==> src/rtl/serial_transfer_register.sv <==
// Purpose : 26-bit parallel word <-> LSB-first serial stream, one odd-parity bit per 13-bit syllable, full duplex.
// Latency : LDACK 1 cycle after load accept; SO valid 1 cycle after arming BTS&PHS; RVLD 1 cycle after final BTS.
// Backpr. : LD is level-held by the requester and only accepted in IDLE; BTS/PHS are never stalled or dropped.
//
// Ports:
//   clk, rstn        clock, asynchronous active-low reset
//   bts, phs         bit-time strobe and phase-start marker (phs only meaningful with bts)
//   ld, pdata        load request (level) and word to transmit; ldack pulses after accept
//   busy             high whenever not IDLE
//   so, sov          registered serial out and its valid (SHIFT state)
//   si               serial in from arithmetic, sampled on each bts in SHIFT
//   rdata, perr      captured word and per-syllable parity error, updated with rvld
//   rvld, ferr       result-valid pulse, framing-error pulse
module serial_transfer_register (
    input  logic        clk,
    input  logic        rstn,
    input  logic        bts,
    input  logic        phs,
    input  logic        ld,
    input  logic [25:0] pdata,
    output logic        ldack,
    output logic        busy,
    output logic        so,
    output logic        sov,
    input  logic        si,
    output logic [25:0] rdata,
    output logic [1:0]  perr,
    output logic        rvld,
    output logic        ferr
);

    typedef enum logic [1:0] {
        IDLE  = 2'd0,
        ARMED = 2'd1,
        SHIFT = 2'd2,
        DONE  = 2'd3
    } state_t;

    state_t      state;
    state_t      state_nxt;

    logic [4:0]  k;          // bit-time counter within SHIFT, 0..27
    logic [27:0] tx;         // {P1, P0, word}: bit k is what SO carries at bit time k
    logic [27:0] rx;         // {RP1, RP0, word} as captured from SI
    logic [27:0] rx_full;    // rx with the bit being sampled on the final BTS merged in

    logic        accept;
    logic        arm;
    logic        last_bit;
    logic        frame_err;

    always_comb begin
        state_nxt = state;
        accept    = 1'b0;
        arm       = 1'b0;
        last_bit  = 1'b0;
        frame_err = 1'b0;
        case (state)
            IDLE: begin
                if (ld) begin
                    accept    = 1'b1;
                    state_nxt = ARMED;
                end
            end
            ARMED: begin
                if (bts && phs) begin
                    arm       = 1'b1;
                    state_nxt = SHIFT;
                end
            end
            SHIFT: begin
                if (bts) begin
                    // PHS at bit time 27 is just the next phase starting, not an error.
                    if (k == 5'd27) begin
                        last_bit  = 1'b1;
                        state_nxt = DONE;
                    end else if (phs) begin
                        frame_err = 1'b1;
                        state_nxt = IDLE;
                    end
                end
            end
            DONE: begin
                state_nxt = IDLE;
            end
            default: begin
                state_nxt = IDLE;
            end
        endcase
    end

    assign busy    = (state != IDLE);
    assign sov     = (state == SHIFT);
    assign rx_full = {si, rx[26:0]};

    always_ff @(posedge clk or negedge rstn) begin
        if (!rstn) begin
            state <= IDLE;
            k     <= 5'd0;
            tx    <= 28'd0;
            rx    <= 28'd0;
            so    <= 1'b0;
            ldack <= 1'b0;
            rvld  <= 1'b0;
            ferr  <= 1'b0;
            rdata <= 26'd0;
            perr  <= 2'b00;
        end else begin
            state <= state_nxt;
            ldack <= accept;
            rvld  <= last_bit;
            ferr  <= frame_err;

            if (accept) begin
                // Parity bits make each syllable-plus-parity popcount odd.
                tx <= {~^pdata[25:13], ~^pdata[12:0], pdata};
            end

            if (arm) begin
                k  <= 5'd0;
                so <= tx[0];
            end

            if ((state == SHIFT) && bts && !frame_err) begin
                rx[k] <= si;
                k     <= k + 5'd1;
                so    <= last_bit ? 1'b0 : tx[k + 5'd1];
            end

            // Result is registered on the final BTS so that RDATA/PERR are already
            // valid during the DONE cycle, alongside RVLD.
            if (last_bit) begin
                k     <= 5'd0;
                rdata <= rx_full[25:0];
                perr  <= {~(^{rx_full[25:13], rx_full[27]}),
                          ~(^{rx_full[12:0],  rx_full[26]})};
            end

            if (frame_err) begin
                k  <= 5'd0;
                tx <= 28'd0;
                rx <= 28'd0;
                so <= 1'b0;
            end
        end
    end

endmodule

==> config.mk <==
export PLATFORM = ihp-sg13g2
export DESIGN_NAME = serial_transfer_register
export DESIGN_NICKNAME = d
export VERILOG_FILES = /design/src/rtl/serial_transfer_register.sv
export SDC_FILE = /design/constraint.sdc
export NUM_CORES = 1
export LEC_CHECK = 0
export ABC_AREA = 1
export BUFFER_PORTS_ARGS = -buffer_cell sg13g2_buf_2
export CAP_MARGIN = 10
export CORE_MARGIN = 25
export CORE_UTILIZATION = 35
export DETAILED_ROUTE_END_ITERATION = 10
export SYNTH_ARGS = -nofsm -noshare
export SYNTH_HDL_FRONTEND = slang
export SYNTH_SLANG_ARGS = --single-unit
==> constraint.sdc <==
create_clock -name clk -period 1.73 [get_ports clk]
set_clock_uncertainty 0.1 [all_clocks]
set_input_delay 0.0865 -clock clk [delete_from_list [all_inputs] [get_ports clk]]
set_output_delay 0.0865 -clock clk [all_outputs]
set_load 0.02 [all_outputs]
=== Word-level counts from Yosys, hierarchy flattened ===
Index checks and enable logic that the tools add are counted.

* Register bits: 95
* Input port bits: 32
* Logic and storage cells: 74
* Output and inout port bits: 34

* Reductions and logical operators: 16
* Eq/ne operators: 8
* Add/sub/neg operators: 1
* Order comparisons: 3
* Bitwise gates (word level): 2
* Multiplexer cells: 34

{| class="wikitable"
|+ Operator list
! operator !! count
|-
| 2-to-1 mux 28 bit || 4
|-
| bitwise mux 28 bit || 1
|-
| XOR reduction 14 bit || 2
|-
| XNOR reduction 13 bit || 2
|-
| 2-to-1 mux 5 bit || 4
|-
| 2-to-1 mux 1 bit || 17
|-
| < comparator 5 x 6 -> 1 bit, second input constant || 2
|-
| 2-to-1 mux 2 bit || 5
|-
| case mux 2 bit (4 select lines) || 1
|-
| != test 2 bit, second input constant || 3
|-
| nonzero test 2 bit || 3
|-
| adder 5 x 1 -> 5 bit, second input constant || 1
|-
| binary-select mux 1 bit (select 5 bit) || 1
|-
| demux 1 bit (select 5 bit) || 1
|-
| == test 5 bit, second input constant || 1
|-
| greater-or-equal comparator 5 x 1 -> 1 bit, second input constant || 1
|-
| == test 2 bit, second input constant || 2
|-
| logical AND 1 bit || 4
|-
| AND reduction 4 bit || 1
|-
| nonzero test 4 bit || 1
|-
| != test 3 x 2 -> 1 bit, second input constant || 1
|-
| nonzero test 3 bit || 1
|-
| == test 2 x 1 -> 1 bit, second input constant || 1
|-
| logical NOT 2 bit || 1
|-
| other kinds (2) || 3
|}

=== Depth between registers and ports, before layout ===
* Word-level depth: 9
* Mapped depth: 11
* Depth with buffers taken out: 10

=== Least setup slack after synthesis ===
No wires, ideal clock.

* Path kind: reg-to-reg
* Start: reg state[1]
* End: reg tx[23]
* Cell stages (with the launch flop): 10
* Arrival: 0.967 ns
* Data required time: 1.506 ns
* Path slack: 0.539 ns
* Setup time: 0.124 ns
* Path buffers: 2
* Cells stage by stage: dfrbpq_1 > inv_4 > nor2_2 > nand2_2 > nor3_2 > nor2_2 > buf_8 > buf_16 > nand2_2 > o21ai_1

* Cells in the longest elaborated chain, start to end: 3
* Elaborated cells between the ends (all ways): 6

{| class="wikitable"
|+ Ends and longest elaborated chain
! item !! line !! RTL
|-
| start: declaration || 39 || <nowiki>state_t state;</nowiki>
|-
| start signal: assignment || 109 || <nowiki>state <= state_nxt;</nowiki>
|-
| == test 2 bit (*) || - ||
|-
| via sov || 24 || <nowiki>output logic sov,</nowiki>
|-
| 2-to-1 mux 1 bit (*) || 58 || <nowiki>case (state)</nowiki>
|-
| via frame_err || 50 || <nowiki>logic frame_err;</nowiki>
|-
| 2-to-1 mux 28 bit / nonzero test 2 bit (equally long branches) || - ||
|-
| end signal: assignment || 116 || <nowiki>tx <= {~^pdata[25:13], ~^pdata[12:0], pdata};</nowiki>
|-
| end: declaration || 43 || <nowiki>logic [27:0] tx;</nowiki>
|}

Mark *: on every way through the listed nets, which the timed path passes. The rest lies on a longest branch.
A chain may end at the register's enable or synchronous reset.

=== Worst setup path after layout ===
* Start: reg k[0]
* End: reg rdata[20]

* Cells in the longest elaborated chain, start to end: 4

{| class="wikitable"
|+ Ends and longest elaborated chain
! item !! line !! RTL
|-
| start: declaration || 42 || <nowiki>logic [4:0] k;</nowiki>
|-
| start signal: assignment || 126 || <nowiki>k <= k + 5'd1;</nowiki>
|-
| == test 5 bit || 74 || <nowiki>if (k == 5'd27) begin</nowiki>
|-
| 2-to-1 mux 1 bit || 74 ||
|-
| 2-to-1 mux 1 bit || 72 || <nowiki>if (bts) begin</nowiki>
|-
| 2-to-1 mux 1 bit || 58 ||
|-
| end signal: assignment || 134 || <nowiki>rdata <= rx_full[25:0];</nowiki>
|-
| end: declaration || 26 || <nowiki>output logic [25:0] rdata,</nowiki>
|}

Every way passes these cells.

==> flow_results.org <==
** Run status
- The flow ran to the end, but the final reports show violations.
- The final reports fail on fanout limit.

** Critical path
- Setup crit start :: k[0]
- The endpoint identified for the worst register-to-register timing path is rdata[20].
- List of cells traversed by the critical path :: nand2_2, inv_4, nand2_2, nor2_2, buf_1, mux2_1
- In this design, the stage delay of the slowest critical-path cell is 0.27 ns.
- For the worst setup path, the data required time is 1.81 ns.
- Critical path depth in cells :: 6
- The critical path contains buffers and inverters numbering 2 combined.
- Critical Path Sink :: rdata[20]
- Number of cells on the worst reg-to-reg path :: 6
- For this design, the slowest cell found on the critical path is buf_1.
- Family of cells with the greatest summed delay on the critical path :: simple AND/OR/NAND/NOR gates
- For flop-to-flop paths, the worst setup slack is 0.25 ns.
- For the worst setup path, the data arrival time is 1.56 ns.
- Critical Path Fanout Max :: 8
- In this design, the critical path's most frequently occurring cell is nand2_2.
- Kind of start point of the critical path :: register
- Start-to-end type of the worst setup path :: reg -> reg
- The worst setup path is captured at a register.
- Source of the worst register-to-register timing path :: k[0]

** Power and ir drop
- Across the VDD grid, the largest voltage drop is 14.2 mV.
- The analysis attributes to cell leakage a power of 924 nW.
- Final Total Pwr :: 7.26 mW
- Power spread over the standard cell area amounts to 686 nW/µm².

** Detailed routing
- The first detailed-routing pass took 4 iterations.
- Once detail routing completed, the nets flagged for antenna violations numbered 0.
- 1st-iter DRT viols :: 107
- Wire per inst :: 24.9 µm
- Total detailed-routing wirelength :: 16,000 µm
- For this block, the via count after detailed routing is 3,654.
- Average vias per placed instance :: 5.70
- # DRC :: 0

** CTS
- CTS tree :: built
- Clock-pin transition on the worst setup and hold timing paths :: 0.03 ns
- The number of clock buffers added by TritonCTS is 17.
- CTS H-tree lvls :: 4
- The number of setup buffers added after CTS is 0.
- Max clock buf depth :: 2
- CTS placed an instance of buf_8 at the clock tree root.
- Sink Count :: 94
- Clock latency on the worst-skew pair, taken at its later pin, is 0.29 ns.

** Hold path
- Hold WC Path Type :: in -> reg
- HP Start :: bts

** Final layout
- The library cell used most frequently in the layout, excluding fill and tap cells, is dfrbpq_1.
- Most used cells in the layout excluding fill and tap cells :: dfrbpq_1, buf_2, o21ai_1
- Finished Core Util :: 43.5%
- Final cell area excluding filler cells :: 10,600 µm²
- The final layout contains 673 nets.
- Antenna diode count :: 0
- # fillers :: 1,466
- Area Overhead vs Synth :: 21.7%
- In the final layout, the share of cells above drive strength 1 is 20.3%.

** GRT
- Total grt overflow :: 0
- The first global-routing pass estimated 25,800 µm of wire.
- Global routing used 5.17% of the available tracks.
- Number of global-route vias before repair :: 3,976
- The initial antenna violation count is 0.
- Largest net degree at the start of global routing :: 17

** Synth
- In this run the cell area of the synthesized design comes to 8700 µm².
- Average cell area after synthesis :: 17.4 µm²
- After synthesis, the largest area contributor takes up 52.9% of total cell area.
- The synthesized design spends more area on one cell type than any other, namely dfrbpq_1.
- For this run, the register share of the synthesized area comes to 52.9%.
- The cell count after synthesis came out at 499.
- Sorting the synthesized cells by area gives the leading types as dfrbpq_1, xnor2_1, o21ai_1, mux2_1, nand2_1.
- Net count of the mapped netlist :: 531
- Synthesized flop and latch total :: 94
- The netlist uses 26 different library cells.
- For this run, the number of Yosys warnings is 1.

** Floorplan
- Starting Density :: 35.8%
- Vert. Die Dim :: 208 µm
- Io pins :: 66
- The core region is 24,300 µm².
- Die area :: 43,100 µm²
- Horizontal extent of the die :: 208 µm
- After floorplanning, the core was divided into 41 placement rows.
- The flow inserted 0 tap cells.

** Timing
- Setup violations, final :: 0
- Fin worst setup slack :: 0.246 ns
- At the pin with the least slew margin, the transition time is 0.240 ns.
- The routed design could run at a clock period as short as 1.48 ns.
- The final count of pins violating max slew was 0.
- Number of max-fanout violations in the final report :: 1
- Adding up every negative setup slack in the final design gives 0 ns.
- RSZ-0062 raised after global routing :: false
- Portion of the clock cycle consumed by the worst path in the final layout :: 85.8%
- Peak Freq :: 0.674 GHz
- The number of hold-slack violations in the final timing report came to 0.
- Headroom to the max-slew limit came out at 90.4%.

** Place
- Prior to clock tree synthesis, the placed netlist has a worst setup slack of 0.227 ns.
- Port buffering added 65 buffers.
- Detailed placement finished with a half-perimeter wire length of 12,400 µm.
- In this run the cell area measured after placement is 9310 µm².
- Routability-driven placement finished with a final weighted congestion of 0.519.

** Run
- Across the run, the number of max-cap violations was 0.
## kinds of logic (layout without fill, tap and decap cells)
family / count (synthesis) / after routing / synth area share [%]
compound gates: 100 / 100 / 10.5
flops: 94 / 94 / 52.9
xor+xnor: 51 / 51 / 8.51
simple gates: 165 / 165 / 16.1
mux: 26 / 26 / 5.42
buf+inv: 63 / 205 / 6.61
## per-stage QoR
| step | hold WS [ns] | cells |
|---|---|---|
| 2_1_floorplan | 0.0835 | 499 |
| 3_3_place_gp | 0.172 | 590 |
| 3_5_place_dp | 0.174 | 590 |
| 4_1_cts | 0.0504 | 641 |
| 5_1_grt | 0.0737 | 641 |
| 6_report | 0.0522 | 641 |
## per-layer routing
layer   part of all wire [%]  GRT usage (%)  wire length, µm  up-vias
Metal1                     -              -                -     1987
Metal2                    55           12.8             8700     1651
Metal3                    45           8.33             7140       16
Metal4                  0.65              0              103        0
Metal5                     0              0                0        -
## area by class of cell
| cell class | instances | area, µm² | share of cell area, % |
|---|---|---|---|
| flip-flops and latches | 94 | 4600 | 43.5 |
| clock inverters | 2 | 10.9 | 0.103 |
| multi-input cells | 342 | 3520 | 33.3 |
| inverters | 47 | 285 | 2.69 |
| clock buffers | 17 | 749 | 7.08 |
| repair buffers | 139 | 1420 | 13.4 |
## cells in the mapped netlist (all sizes together)
library cell	count
dfrbpq	94
nand2	85
o21ai	63
nor2	52
inv	47
xnor2	43
a21oi	35
mux2	26
nand3	18
buf	16
xor2	8
nor3	4
nor2b	3
a22oi	2
nand2b	1
nand3b	1
or2	1
## state kept, by name (all words and copies together) (netlist names)
signal  flops
perr        2
ldack       1
rx         27
state       2
rvld        1
rdata      26
tx         28
so          1
ferr        1
k           5
## power breakdown
group	switching [mW]	total, mW	internal [mW]
Clock	0.628	2.01	1.39
Sequential	0.238	3.84	3.61
Combinational	0.806	1.40	0.596
Total	1.67	7.26	5.59
## worst min-delay path, stage by stage
cell,delay (ns)
buf_2,0.07
nand2_2,0.11
o21ai_1,0.07
a21oi_1,0.06
## what timing repair did
item / CTS / global route
hold endpoints to repair: 35 / 0
hold buffers: 32 / 0
gates resized for setup: 0 / 0
## worst min-delay path by stage
stage,cells after the start,slack (ns),end
floorplan,0,0.08,ferr
global placement,3,0.17,tx[9]
detailed placement,3,0.17,tx[6]
CTS,4,0.05,so
global route,4,0.07,so
finish,4,0.05,so
No activity file was read; power rests on OpenSTA's default activity.
